<file path="src/rtl/parity_checked_fifo_pkg.sv">
// Shared types and the parity helper for the parity-checked FIFO.
package parity_fifo_pkg;

    typedef enum logic {PAR_ODD = 1'b0, PAR_EVEN = 1'b1} parity_e;
    typedef enum logic {PB_MSB = 1'b0, PB_LSB = 1'b1} pbit_pos_e;

    // Words are zero-extended to this width; zero padding leaves the XOR unchanged.
    localparam int PARITY_MAX_W = 1024;

    // Even sense expects XOR 0 and odd expects XOR 1, so the word is bad when XOR equals the sense bit.
    function automatic logic parity_bad(input logic [PARITY_MAX_W-1:0] word, input parity_e parity);
        return (^word) == logic'(parity);
    endfunction

endpackage

</file>
<file path="src/rtl/parity_checked_fifo_if.sv">
// Handshake bus of the parity-checked FIFO; slave is the FIFO, master is the surrounding logic.
interface parity_checked_fifo_if #(
    parameter int FIFO_DEPTH = 4,
    parameter int DATA_WIDTH = 17,
    parameter int ERR_CNT_W  = 8
);
    localparam int LEVEL_W = $clog2(FIFO_DEPTH + 1);

    logic                  valid_in;
    logic                  grant_out;
    logic [DATA_WIDTH-1:0] data_in;
    logic                  valid_out;
    logic                  grant_in;
    logic [DATA_WIDTH-1:0] data_out;
    logic                  err_out;
    logic [LEVEL_W-1:0]    level;
    logic [ERR_CNT_W-1:0]  err_count;

    modport slave (
        input  valid_in, data_in, grant_in,
        output grant_out, valid_out, data_out, err_out, level, err_count
    );

    modport master (
        output valid_in, data_in, grant_in,
        input  grant_out, valid_out, data_out, err_out, level, err_count
    );
endinterface

</file>
<file path="src/rtl/parity_checked_fifo_head_check.sv">
// Combinational parity check of the FIFO head word and parity-bit masking for data_out.
module parity_head_check
    import parity_fifo_pkg::*;
#(
    parameter int   DATA_WIDTH = 17,
    parameter logic PARITY     = 1'b1,
    parameter logic P_BIT      = 1'b1
) (
    input  logic [DATA_WIDTH-1:0] head,
    output logic                  bad,
    output logic [DATA_WIDTH-1:0] data_masked
);
    localparam logic [DATA_WIDTH-1:0] LSB_MASK = {{(DATA_WIDTH-1){1'b0}}, 1'b1};
    localparam logic [DATA_WIDTH-1:0] MSB_MASK = {1'b1, {(DATA_WIDTH-1){1'b0}}};
    localparam logic [DATA_WIDTH-1:0] PMASK    =
        (pbit_pos_e'(P_BIT) == PB_LSB) ? LSB_MASK : MSB_MASK;

    assign bad         = parity_bad(PARITY_MAX_W'(head), parity_e'(PARITY));
    assign data_masked = head & ~PMASK;
endmodule

</file>
<file path="src/rtl/parity_checked_fifo.sv">
// Parity-checked FIFO: flags or drops bad words at the head and counts them.
// Define PARITY_FIFO_ERR_CNT_EN to build the saturating error counter; otherwise err_count is 0.
module parity_checked_fifo
    import parity_fifo_pkg::*;
#(
    parameter int   FIFO_DEPTH = 4,
    parameter int   DATA_WIDTH = 17,
    parameter logic PARITY     = 1'b1,
    parameter logic P_BIT      = 1'b1,
    parameter logic DROP_BAD   = 1'b0,
    parameter int   ERR_CNT_W  = 8
) (
    input  logic clk,
    input  logic rst,
    parity_checked_fifo_if.slave bus
);
    localparam int PTR_W = $clog2(FIFO_DEPTH);
    localparam int LVL_W = $clog2(FIFO_DEPTH + 1);

    logic [DATA_WIDTH-1:0] mem [FIFO_DEPTH];
    logic [PTR_W-1:0]      wr_ptr, rd_ptr;
    logic [LVL_W-1:0]      level_q;

    logic                  full, empty;
    logic                  push, pop, drop;
    logic                  head_bad, bad;
    logic [DATA_WIDTH-1:0] head_word, head_masked;

    // Depth need not be a power of two, so wrap explicitly.
    function automatic logic [PTR_W-1:0] ptr_inc(input logic [PTR_W-1:0] p);
        return (p == PTR_W'(FIFO_DEPTH - 1)) ? '0 : p + 1'b1;
    endfunction

    assign full  = (level_q == LVL_W'(FIFO_DEPTH));
    assign empty = (level_q == '0);

    // Gating the read path while empty gives data_out = 0 out of reset despite unreset memory.
    assign head_word = empty ? '0 : mem[rd_ptr];

    parity_head_check #(
        .DATA_WIDTH (DATA_WIDTH),
        .PARITY     (PARITY),
        .P_BIT      (P_BIT)
    ) u_head_check (
        .head        (head_word),
        .bad         (head_bad),
        .data_masked (head_masked)
    );

    assign bad  = !empty && head_bad;
    assign drop = DROP_BAD && bad;
    assign push = bus.valid_in && !full;
    assign pop  = (bus.valid_out && bus.grant_in) || drop;

    assign bus.grant_out = !full;
    assign bus.valid_out = DROP_BAD ? (!empty && !head_bad) : !empty;
    assign bus.err_out   = DROP_BAD ? 1'b0 : bad;
    assign bus.data_out  = head_masked;
    assign bus.level     = level_q;

    always_ff @(posedge clk) begin
        if (push) mem[wr_ptr] <= bus.data_in;
    end

    always_ff @(posedge clk or posedge rst) begin
        if (rst) begin
            wr_ptr  <= '0;
            rd_ptr  <= '0;
            level_q <= '0;
        end else begin
            if (push) wr_ptr <= ptr_inc(wr_ptr);
            if (pop)  rd_ptr <= ptr_inc(rd_ptr);
            case ({push, pop})
                2'b10:   level_q <= level_q + 1'b1;
                2'b01:   level_q <= level_q - 1'b1;
                default: level_q <= level_q;
            endcase
        end
    end

`ifdef PARITY_FIFO_ERR_CNT_EN
    logic                 err_inc;
    logic [ERR_CNT_W-1:0] err_cnt_q;

    // Covers both a bad word popped in flag mode and one dropped in drop mode.
    assign err_inc = pop && bad;

    always_ff @(posedge clk or posedge rst) begin
        if (rst)
            err_cnt_q <= '0;
        else if (err_inc && (err_cnt_q != '1))
            err_cnt_q <= err_cnt_q + 1'b1;
    end

    assign bus.err_count = err_cnt_q;
`else
    assign bus.err_count = '0;
`endif

endmodule

</file>
<file path="src/flat_wrapper.sv">
// flat-port wrapper written by rule: the top's interface ports become plain ports
module parity_checked_fifo_flat import parity_fifo_pkg::*;
#(
    parameter int   FIFO_DEPTH = 4,
    parameter int   DATA_WIDTH = 17,
    parameter logic PARITY     = 1'b1,
    parameter logic P_BIT      = 1'b1,
    parameter logic DROP_BAD   = 1'b0,
    parameter int   ERR_CNT_W  = 8
)
  (clk, rst, bus_valid_in, bus_data_in, bus_grant_in, bus_grant_out, bus_valid_out, bus_data_out, bus_err_out, bus_level, bus_err_count);
  parity_checked_fifo_if #(.FIFO_DEPTH(FIFO_DEPTH), .DATA_WIDTH(DATA_WIDTH), .ERR_CNT_W(ERR_CNT_W)) bus_i ();
  input  logic clk;
  input  logic rst;
  input wire logic [$bits(bus_i.valid_in)-1:0] bus_valid_in;
  input wire logic [$bits(bus_i.data_in)-1:0] bus_data_in;
  input wire logic [$bits(bus_i.grant_in)-1:0] bus_grant_in;
  output wire logic [$bits(bus_i.grant_out)-1:0] bus_grant_out;
  output wire logic [$bits(bus_i.valid_out)-1:0] bus_valid_out;
  output wire logic [$bits(bus_i.data_out)-1:0] bus_data_out;
  output wire logic [$bits(bus_i.err_out)-1:0] bus_err_out;
  output wire logic [$bits(bus_i.level)-1:0] bus_level;
  output wire logic [$bits(bus_i.err_count)-1:0] bus_err_count;
  assign bus_i.valid_in = bus_valid_in;
  assign bus_i.data_in = bus_data_in;
  assign bus_i.grant_in = bus_grant_in;
  assign bus_grant_out = bus_i.grant_out;
  assign bus_valid_out = bus_i.valid_out;
  assign bus_data_out = bus_i.data_out;
  assign bus_err_out = bus_i.err_out;
  assign bus_level = bus_i.level;
  assign bus_err_count = bus_i.err_count;
  parity_checked_fifo #(.FIFO_DEPTH(FIFO_DEPTH), .DATA_WIDTH(DATA_WIDTH), .PARITY(PARITY), .P_BIT(P_BIT), .DROP_BAD(DROP_BAD), .ERR_CNT_W(ERR_CNT_W)) u_core (.clk(clk), .rst(rst), .bus(bus_i));
endmodule
</file>
<file path="config.mk">
export PLATFORM = asap7
export DESIGN_NAME = parity_checked_fifo_flat
export DESIGN_NICKNAME = d
export VERILOG_FILES = /design/src/rtl/parity_checked_fifo_pkg.sv /design/src/rtl/parity_checked_fifo_if.sv /design/src/rtl/parity_checked_fifo_head_check.sv /design/src/rtl/parity_checked_fifo.sv /design/src/flat_wrapper.sv
export SDC_FILE = /design/constraint.sdc
export NUM_CORES = 1
export LEC_CHECK = 0
export BUFFER_PORTS_ARGS = -buffer_cell BUFx2_ASAP7_75t_R
export CORE_UTILIZATION = 50
export CORNER = TC
export CTS_CLUSTER_DIAMETER = 50
export DETAILED_ROUTE_END_ITERATION = 10
export GPL_TIMING_DRIVEN = 0
export PLACE_DENSITY = 0.7
export SETUP_SLACK_MARGIN = 15.0
export SLEW_MARGIN = 20
export SYNTH_ARGS = -nofsm -noshare
export SYNTH_HDL_FRONTEND = slang
export SYNTH_SLANG_ARGS = --single-unit
</file>
<file path="constraint.sdc">
# times in ps, capacitances in fF
create_clock -name clk -period 540 [get_ports clk]
set_input_delay 81 -clock clk [delete_from_list [all_inputs] [get_ports clk]]
set_output_delay 81 -clock clk [all_outputs]
set_load 0.5 [all_outputs]
</file>
### Yosys cells after proc, flatten, opt, wreduce, memory -nomap -nowiden

Memories as Yosys holds them, arrays and structs flattened.
Cells that the tools add are included.

* register bits: 7
* latch bits: 0
* bits in writable memories: 68
* bits in read-only memories: 0
* bits of input ports: 21
* output and inout port bits: 31
* word-level logic and storage cells: 27
* memories: 1

* add/sub/neg operators: 4
* multipliers: 0
* div/mod/pow operators: 0
* $lt $le $gt $ge: 0
* equality and inequality tests: 5
* shifts and indexed selects: 0
* muxes and demuxes: 6
* bitwise gates (word level): 0
* reduce and logical (&&, ||, !) cells: 8

Memories
* u_core.mem: depth 4, width 17, rd ports 1, clocked after Yosys merged registers in 0, wr ports 1, RTL line parity_checked_fifo.sv:20 `logic [DATA_WIDTH-1:0] mem [FIFO_DEPTH];`

Operators with widths (number)
* $reduce_xor A1024 Y1: 1
* $mux W17: 1
* $eq A2 B2 Y1 const B: 3
* $pmux W3 S2: 1
* $add A2 B1 Y2 const B: 2
* $mux W2: 2
* $add A3 B1 Y3 const B: 1
* $eq A3 B3 Y1 const B: 1
* $logic_and A1 B1 Y1: 3
* $logic_not A3 Y1: 1
* $sub A3 B1 Y3 const B: 1
* $eq A2 B1 Y1 const B: 1
* $logic_not A1 Y1: 2
* $mux W1: 2
* $reduce_bool A2 Y1: 1

### Logic depth before layout (Yosys ltp)

Gate-level depths: netlist of the first run.

* depth in word-level cells: 5
* depth in mapped cells: 10
* mapped depth without buffers: 8

### Cells and area by module

A second synthesis of the first run with hierarchy kept.

* cells, all modules: 445
* area total of the unflattened synthesis: 56.920 um^2

By module, submodules not included
* parity_checked_fifo: times used 1, cells each 411, area each 52.911 um^2
* parity_head_check: times used 1, cells each 34, area each 4.010 um^2

### Worst setup path after synthesis of the first run

OpenSTA, ideal clock, no wires.

* kind: reg-to-output
* start: reg u_core.rd_ptr[0]
* end: out bus_err_out
* arrival time: 346.8 ps
* setup slack: 112.2 ps
* cell stages (with the launch flop): 11
* path buffers: 2
* cells stage by stage: DFFASRHQNx1 BUFx6f BUFx12f NAND2x1 OA211x2 OA211x2 OR4x1 OA211x2 OR4x1 AND3x1 OA21x2

* word-level cells in the longest chain between the ends: 4

Ends and longest elaborated chain
* start, declared: RTL line parity_checked_fifo.sv:21 `logic [PTR_W-1:0] wr_ptr, rd_ptr;`
* start signal, assigned: RTL line parity_checked_fifo.sv:72 `if (pop) rd_ptr <= ptr_inc(rd_ptr);`
* $mem_v2 Z4 W17
* $mux W17: RTL line parity_checked_fifo.sv:38 `assign head_word = empty ? '0 : mem[rd_ptr];`
* $reduce_xor A1024 Y1: RTL line parity_checked_fifo_pkg.sv:12 `return (^word) == logic'(parity);`
* $logic_and A1 B1 Y1: RTL line parity_checked_fifo.sv:50 `assign bad = !empty && head_bad;`
* end, declared: RTL line flat_wrapper.sv:21 `output wire logic [$bits(bus_i.err_out)-1:0] bus_err_out;`

Every way passes these cells.

### Final worst setup path of the first run

Same ends and word-level chain as after synthesis.

==> summary.txt, run 1 <==
Routing
  • DR WL M4: 108 um
  • Top Layer Used: M5
  • DR DRC count: 0
  • Routed Antenna Nets: 0
  • Vias: 4051
  • Router iterations before antenna repair: 4
  • Vias per cell: 6.88
  • WL M3: 577 um
  • Initial DRC count: 75
  • Wire length per cell: 2.02 um
  • WL M2: 466 um
  • DRT Wirelength: 1190 um

Setup path
  • Worst EP arrival: 442 ps
  • CP Launch Type: flip-flop
  • Critical-path cell list: BUFx6f > BUFx12f > NAND2x1 > OA211x2 > OA211x2 > OR4x1 > OA211x2 > OR4x1 > AND3x1 > OA21x2 > BUFx2
  • Largest delay share family, worst path: compound AO/OA/AOI/OAI gates
  • FF-to-FF End: u_core.mem[0][7]$_DFFE_PP_
  • RR Startpoint: u_core.bus.level[0]$_DFFE_PP0P_
  • Critical path type: flip-flop to output pin
  • Worst Path Buf+Inv: 3
  • Setup crit end kind: output pin
  • Worst path most repeated cell: OA211x2
  • Worst EP required: 459 ps
  • Slowest CP cell: DFFASRHQNx1
  • Critical Path Fanout Max: 10
  • Number of cells on the worst reg-to-reg path: 9
  • CP peak stage delay: 61 ps
  • Reg2reg setup slack: 207 ps

Die
  • Die width: 13.0 um
  • DIE AREA: 168 um2
  • Initial Util: 51.1%
  • IO Pins: 52
  • Die H: 13.0 um
  • Core footprint: 118 um2
  • Rows: 40

Yosys
  • Yosys cell types: 30
  • Synth top area share: 33.0%
  • Commonest cells in the netlist: 76 x NOR2x1, 73 x AO21x1, 68 x DFFHQNx1
  • Syn Std Cell Area: 60.2 um2
  • Register area share after synthesis: 37.4%
  • Gate Count Post-Synth: 436
  • Avg Cell Area, Syn: 0.138 um2
  • Seq cells post-synth: 75
  • Ys async rst share: 9.33%
  • Ys Warns: 1
  • Most frequent cell after synthesis: NOR2x1
  • Yosys top cell by area: DFFHQNx1
  • Top_reg_cell synth: DFFHQNx1
  • Largest cells by area after synthesis: DFFHQNx1 33%, NOR2x1 11%, AO211x2 11%

Placed design
  • Dpl cell area: 66.2 um2
  • GPL Wtd Cong: 0.548
  • Number of port buffers: 42
  • DPL Wire Length: 875 um

Min path
  • Type of the worst min-delay path: input port to async pin

GRT
  • Pin count of the biggest net entering global routing: 13
  • Vias in the first global route: 3726
  • Grt ovf: 0
  • GRT Total Usage: 8.84%
  • First-pass GRT wire length: 1850 um

Final layout
  • Fin area: 68.2 um2
  • Fraction of layout cells with a size suffix above 1: 39.1%
  • FILL cells: 663
  • Nets: 525
  • ANT cells: 0
  • Synth-to-Final Area Change: 13.4%

STA
  • Post-route setup TNS: 0 ps
  • Hold WS: 24.5 ps
  • Tmin final: 523 ps
  • Post-route clock period utilization: 96.8%
  • Final Hold Fails: 0
  • Max Clk Rate: 1910 MHz
  • Skew final: 3.16 ps
  • Final setup violation count: 0
  • RSZ-0062 raised after global routing: yes
  • Pin slew with the least headroom to its limit: 80.5 ps
  • Slew HR: 74.9%
  • Max Slew Vio Count: 0

Clock network
  • Clock Sinks: 75
  • TritonCTS Buffers: 9
  • Clock Path Buffers: 2
  • H-tree levels: 3
  • CTS Root Buffer Type: BUFx4
  • CTS tree: done
  • Worst-Skew Late Latency: 63 ps
  • CTS clk-pin slew, worst paths: 23 ps

Run status
  • Status: finished, final reports clean

Flow run
  • Max Cap Viol: 0
[worst max-delay path by stage]
stage | endpoint | slack [ps] | cells past startpoint | start
4_1_cts | bus_err_out | 17 | 11 | u_core.rd_ptr[0]$_DFFE_PP0P_
2_1_floorplan | bus_err_out | 112 | 10 | u_core.rd_ptr[0]$_DFFE_PP0P_
3_3_place_gp | bus_err_out | 74 | 11 | u_core.rd_ptr[0]$_DFFE_PP0P_
6_report | bus_err_out | 17 | 11 | u_core.rd_ptr[0]$_DFFE_PP0P_
5_1_grt | bus_err_out | 5 | 11 | u_core.rd_ptr[0]$_DFFE_PP0P_
3_5_place_dp | bus_err_out | 72 | 11 | u_core.rd_ptr[0]$_DFFE_PP0P_
[final cells by class]
class                           instances  area, um2  share of cell area, %
Multi-Input combinational cell        299       33.5                   49.1
Sequential cell                        75       22.5                   33.0
Buffer                                 38       3.28                   4.81
Timing Repair Buffer                   43       3.15                   4.62
Tap cell                               80       2.33                   3.42
Clock buffer                           13       1.52                   2.22
Inverter                               22       1.02                   1.50
Tie cell                               16      0.700                   1.03
Clock inverter                          3      0.219                  0.321
[layout by cell type (no fill, tap or decap), drive strengths merged]
master and instances:
AND2 29, AND3 5, AND4 1, AO21 73, AO211 28, AO221 1, AOI21 5, AOI211 16
AOI22 1, BUF 94, DFFASRHQN 7, DFFHQN 68, INV 25, NAND2 11, NOR2 76, OA21 13
OA211 17, OAI22 2, OR2 3, OR3 4, OR4 4, TIEHI 7, TIELO 9, XNOR2 9
XOR2 1
[per-stage QoR]
stage	util, %	instances	setup slack [ps]
2_1_floorplan	-	450	112
3_3_place_gp	56.2	572	73.7
3_5_place_dp	56.2	572	72.5
4_1_cts	57.9	589	17.5
5_1_grt	57.9	589	5.38
6_report	57.9	589	17.1
[registers in the layout (all words and copies together) (netlist names)]
name / flops
u_core.wr_ptr: 2
u_core.bus.level: 3
u_core.mem: 68
u_core.rd_ptr: 2
[logic make-up (layout without fill, tap and decap cells)]
| group | Yosys count | after routing | share of synthesized area (%) |
|---|---|---|---|
| AO/OA/AOI/OAI | 156 | 156 | 33.6 |
| XOR/XNOR | 10 | 10 | 2.67 |
| buffers and inverters | 60 | 119 | 6.81 |
| flip-flops | 75 | 75 | 37.4 |
| other | 2 | 16 | 0.145 |
| AND/OR/NAND/NOR | 133 | 133 | 19.5 |
[metal layers]
| metal | track usage (%) | vias to the layer above |
|---|---|---|
| M3 | 17.5 | 230 |
| M1 | - | 1610 |
| M6 | 0 | 0 |
| M7 | 0 | - |
| M2 | 20.9 | 2161 |
| M4 | 1.91 | 50 |
| M5 | 2.87 | 0 |
[repair_timing]
action                                  in CTS  in global routing
gates resized for setup                      8                  1
hold buffers                                 0                  0
setup buffers                                1                  0
pin swaps                                    3                  3
endpoints found under the setup margin       1                  1
Power of run 1 is not shown: default switching activity piles up to over one toggle a cycle in this logic, so the estimate is an artifact.
==> run 2, diff against run 1 <==
TNS_END_PERCENT = 50   (was unset)
clock period = 580 ps   (was 540 ps; I/O delays follow)
==> summary.txt, run 2 (synthesized netlist as in run 1, its figures left out) <==
Setup path
  • CP peak stage delay: 63 ps (about the same)
  • Worst EP required: 493 ps (+34 ps)
  • Setup crit end kind: output pin
  • Worst path most repeated cell: OR4x1
  • Critical-path cell list: BUFx6f > INVx3 > BUFx3 > AO211x2 > AOI22x1 > OR4x1 > OA211x2 > OR4x1 > AND3x1 > OA21x2 > BUFx2
  • CP Launch Type: flip-flop
  • Worst EP arrival: 457 ps (+15 ps)
  • Slowest CP cell: DFFASRHQNx1
  • Critical Path Fanout Max: 10 (unchanged)
  • Critical path type: flip-flop to output pin

Placed design
  • GPL Wtd Cong: 0.548 (unchanged)
  • Number of port buffers: 42 (unchanged)
  • DPL Wire Length: 875 um (unchanged)

Clock network
  • Clock Path Buffers: 2 (unchanged)
  • CTS tree: done
  • Resized Gates After CTS: 0 (-8)
  • CTS clk-pin slew, worst paths: 22 ps (about the same)
  • Clock Sinks: 75 (unchanged)
  • TritonCTS Buffers: 9 (unchanged)
  • Post-CTS Hold Buffers: 0 (unchanged)
  • CTS Root Buffer Type: BUFx4
  • Post-CTS Setup Bufs: 0 (-1)
  • H-tree levels: 3 (unchanged)
  • Worst-Skew Late Latency: 63 ps (about the same)

STA
  • Max Clk Rate: 1840 MHz
  • Tmin final: 544 ps
  • RSZ-0062 raised after global routing: no
  • Final setup violation count: 0 (unchanged)
  • Skew final: 2.97 ps (-0.188 ps)
  • Max Slew Vio Count: 0 (unchanged)
  • Slew HR: 74.0% (-0.83 points)
  • Post-route clock period utilization: 93.7%
  • Post-route setup TNS: 0 ps (unchanged)
  • Pin slew with the least headroom to its limit: 83.1 ps (+2.65 ps)
  • Final Hold Fails: 0 (unchanged)

Final layout
  • Most frequent cells in the layout: 76 x NOR2x1, 75 x BUFx2, 73 x AO21x1
  • Final Util: 57.6% (-0.25 points)
  • Synth-to-Final Area Change: 12.9%
  • Commonest non-fill, non-tap cell in the layout: NOR2x1
  • ANT cells: 0 (unchanged)
  • Register area: 22.5 um2 (unchanged)
  • Nets: 524 (-0.19%)
  • Largest register FFs: 68 (unchanged)
  • Reg with most FFs: u_core.mem
  • FILL cells: 664 (+0.15%)
  • Multi-input combinational cell area: 33.5 um2 (unchanged)
  • Fraction of layout cells with a size suffix above 1: 39.0% (-0.12 points)

GRT
  • Pin count of the biggest net entering global routing: 13 (unchanged)
  • Grt ovf: 0 (unchanged)
  • Vias in the first global route: 3728 (+0.054%)
  • GRT Total Usage: 8.84% (unchanged)
  • First-pass GRT wire length: 1850 um (-0.11%)

Routing
  • DR DRC count: 0 (unchanged)
  • DRT Wirelength: 1190 um (about the same)
  • Routed Antenna Nets: 0 (unchanged)
  • Vias per cell: 6.89 (+0.12%)
  • Router iterations before antenna repair: 4 (unchanged)
  • Initial DRC count: 67 (-11%)
  • Vias: 4049 (-0.049%)
  • Wire length per cell: 2.02 um (about the same)

Die
  • DIE AREA: 168 um2 (unchanged)
  • Die width: 13.0 um (unchanged)
  • IO Pins: 52 (unchanged)
  • Core footprint: 118 um2 (unchanged)
  • Initial Util: 51.1% (unchanged)
  • Rows: 40 (unchanged)
  • Die H: 13.0 um (unchanged)

Min path
  • Type of the worst min-delay path: input port to async pin

Flow run
  • Max Cap Viol: 0 (unchanged)

Run status
  • Status: finished, final reports clean
run 2: critical path, delay by kind of cell, from the launching register on:
kind,cells,cell delay (ps)
AO/OA/AOI/OAI,4,119
AND/OR/NAND/NOR,3,105
flip-flops,1,63
buffers and inverters,4,102
run 2: routing by layer:
layer,vias to the layer above,routed length (um),track usage [%],share of wire (%)
M3,216,577,17.6,48
M6,0,0,0,0
M2,2176,466,20.9,39
M4,47,107,1.91,9.0
M1,1608,-,-,-
M5,2,38,2.87,3.2
M7,-,0,0,0
run 2: through the flow:
stage | hold slack [ps] | cell area [um2] | std cells | worst slack (ps)
finish | 31.1 | 67.9 | 588 | 36.3
global placement | 67.7 | 66.2 | 572 | 108
CTS | 30.5 | 67.9 | 588 | 35.3
detailed placement | 67.0 | 66.2 | 572 | 106
global route | 30.1 | 67.9 | 588 | 19.1
floorplan | 65.8 | 60.8 | 450 | 146
run 2: worst paths after layout:
kind	start	end	slack (ps)	cells past startpoint
worst max-delay path	u_core.rd_ptr[0]$_DFFE_PP0P_	bus_err_out	36	11
worst min-delay path	rst	u_core.bus.level[1]$_DFFE_PP0P_	31	2
worst max register to register	u_core.bus.level[0]$_DFFE_PP0P_	u_core.mem[0][9]$_DFFE_PP_	248	9
worst min register to register	u_core.mem[1][2]$_DFFE_PP_	u_core.mem[1][2]$_DFFE_PP_	67	2
max in group asynchronous	rst	u_core.rd_ptr[0]$_DFFE_PP0P_	529	2
min in group clk	bus_data_in[13]	u_core.mem[0][13]$_DFFE_PP_	47	2
run 2: layout make-up:
class | instances | area share (%)
clock inverter | 3 | 0.322
tie | 16 | 1.03
sequential | 75 | 33.1
buffer | 38 | 4.55
timing repair buffer | 42 | 4.51
tap | 80 | 3.43
clock buffer | 13 | 2.23
multi-input combinational | 299 | 49.3
inverter | 22 | 1.48
Power of run 2 is left out for the same reason.
==> run 3, diff against run 2 <==
RECOVER_POWER = 50   (was unset)
==> summary.txt, run 3 (synthesized netlist as in run 1, its figures left out) <==
Run status
  • Status: finished, final reports clean

Flow run
  • Max Cap Viol: 0 (unchanged)

Clock network
  • Clock Sinks: 75 (unchanged)
  • TritonCTS Buffers: 9 (unchanged)
  • Post-CTS Setup Bufs: 0 (unchanged)
  • Resized Gates After CTS: 0 (unchanged)
  • Post-CTS Hold Buffers: 0 (unchanged)
  • Clock Path Buffers: 2 (unchanged)
  • H-tree levels: 3 (unchanged)
  • CTS tree: done
  • CTS clk-pin slew, worst paths: 22 ps (about the same)
  • CTS Root Buffer Type: BUFx4
  • Worst-Skew Late Latency: 63 ps (about the same)

Setup path
  • Critical Path Fanout Max: 10 (unchanged)
  • Critical path type: flip-flop to output pin
  • Setup crit end kind: output pin
  • Worst EP required: 493 ps (about the same)
  • Worst EP arrival: 459 ps (+2 ps)
  • CP Launch Type: flip-flop

Min path
  • Type of the worst min-delay path: input port to async pin

Routing
  • DR WL M4: 108 um (+0.93%)
  • Routed Antenna Nets: 0 (unchanged)
  • DRT Wirelength: 1190 um (about the same)
  • DR DRC count: 0 (unchanged)
  • Router iterations before antenna repair: 4 (unchanged)
  • Vias: 4045 (-0.099%)
  • WL M2: 465 um (-0.21%)
  • WL M3: 578 um (+0.17%)
  • Initial DRC count: 63 (-6.0%)
  • Vias per cell: 6.88 (about the same)
  • Wire length per cell: 2.03 um (about the same)

Final layout
  • Fraction of layout cells with a size suffix above 1: 39.0% (unchanged)
  • ANT cells: 0 (unchanged)
  • Most frequent cells in the layout: 76 x BUFx2, 76 x NOR2x1, 73 x AO21x1
  • Synth-to-Final Area Change: 12.8% (about the same)
  • FILL cells: 665 (+0.15%)
  • Reg with most FFs: u_core.mem
  • Largest register FFs: 68 (unchanged)
  • Nets: 524 (unchanged)

Die
  • IO Pins: 52 (unchanged)
  • Initial Util: 51.1% (unchanged)
  • Die H: 13.0 um (unchanged)
  • Core footprint: 118 um2 (unchanged)
  • DIE AREA: 168 um2 (unchanged)
  • Rows: 40 (unchanged)
  • Die width: 13.0 um (unchanged)

STA
  • Skew final: 2.69 ps (-0.275 ps)
  • Final Hold Fails: 0 (unchanged)
  • RSZ-0062 raised after global routing: no
  • Tmin final: 546 ps (+2.44 ps)
  • Max Clk Rate: 1830 MHz (-0.45%)
  • Slew HR: 74.0% (about the same)
  • Hold WS: 31.1 ps (+0.0193 ps)
  • Post-route clock period utilization: 94.2% (+0.42 points)
  • Max Slew Vio Count: 0 (unchanged)
  • Pin slew with the least headroom to its limit: 83.1 ps (+0.00807 ps)
  • Final setup violation count: 0 (unchanged)
  • Post-route setup TNS: 0 ps (unchanged)

GRT
  • GRT Total Usage: 8.84% (unchanged)
  • Vias in the first global route: 3728 (unchanged)
  • Grt ovf: 0 (unchanged)
  • Pin count of the biggest net entering global routing: 13 (unchanged)
  • First-pass GRT wire length: 1850 um (unchanged)

Placed design
  • GPL Wtd Cong: 0.548 (unchanged)
  • DPL Wire Length: 875 um (unchanged)
  • Number of port buffers: 42 (unchanged)
run 3: changes by cell type in the layout (fill, tap and decap cells not counted):
| cell | delta |
|---|---|
| BUFx2 | +1 |
| BUFx3 | -1 |
run 3: per-layer routing:
metal / GRT usage (%) / share of wire, % / vias to the layer above
M7: 0 / 0 / -
M6: 0 / 0 / 0
M5: 2.87 / 3.2 / 2
M4: 1.91 / 9.1 / 47
M3: 17.6 / 49 / 219
M2: 20.9 / 39 / 2169
M1: - / - / 1608
run 3: through the flow:
stage / instances / setup WS, ps / area (um2) / util (%)
2_1_floorplan: 450 / 146 / 60.8 / -
3_3_place_gp: 572 / 108 / 66.2 / 56.2
3_5_place_dp: 572 / 106 / 66.2 / 56.2
4_1_cts: 588 / 35.3 / 67.9 / 57.6
5_1_grt: 588 / 19.2 / 67.9 / 57.6
6_report: 588 / 33.8 / 67.9 / 57.6
run 3: worst paths after layout:
check                           slack [ps]                             from                         endpoint  cells after the start
worst max register to register         248  u_core.bus.level[0]$_DFFE_PP0P_       u_core.mem[0][9]$_DFFE_PP_                      9
worst max-delay path                    34     u_core.rd_ptr[0]$_DFFE_PP0P_                      bus_err_out                     10
worst min register to register          67       u_core.mem[1][2]$_DFFE_PP_       u_core.mem[1][2]$_DFFE_PP_                      2
max in group asynchronous              529                              rst     u_core.rd_ptr[0]$_DFFE_PP0P_                      2
min in group clk                        47                  bus_data_in[13]      u_core.mem[0][13]$_DFFE_PP_                      2
worst min-delay path                    31                              rst  u_core.bus.level[1]$_DFFE_PP0P_                      2
run 3: cell type report:
type | count | area [um2] | area share (%)
tie | 16 | 0.700 | 1.03
buffer | 38 | 3.08 | 4.53
inverter | 22 | 1.01 | 1.48
clock inverter | 3 | 0.219 | 0.322
timing repair buffer | 42 | 3.06 | 4.51
clock buffer | 13 | 1.52 | 2.23
sequential | 75 | 22.5 | 33.1
multi-input combinational | 299 | 33.5 | 49.3
tap | 80 | 2.33 | 3.44
run 3: worst max-delay path: stages, from the launching register on:
cell	delay, ps
DFFASRHQNx1	63
BUFx6f	27
BUFx2	34
OA211x2	41
OA211x2	36
OR4x1	45
OA211x2	44
OR4x1	43
AND3x1	20
OA21x2	22
BUFx2	18
Power of run 3 is left out for the same reason.
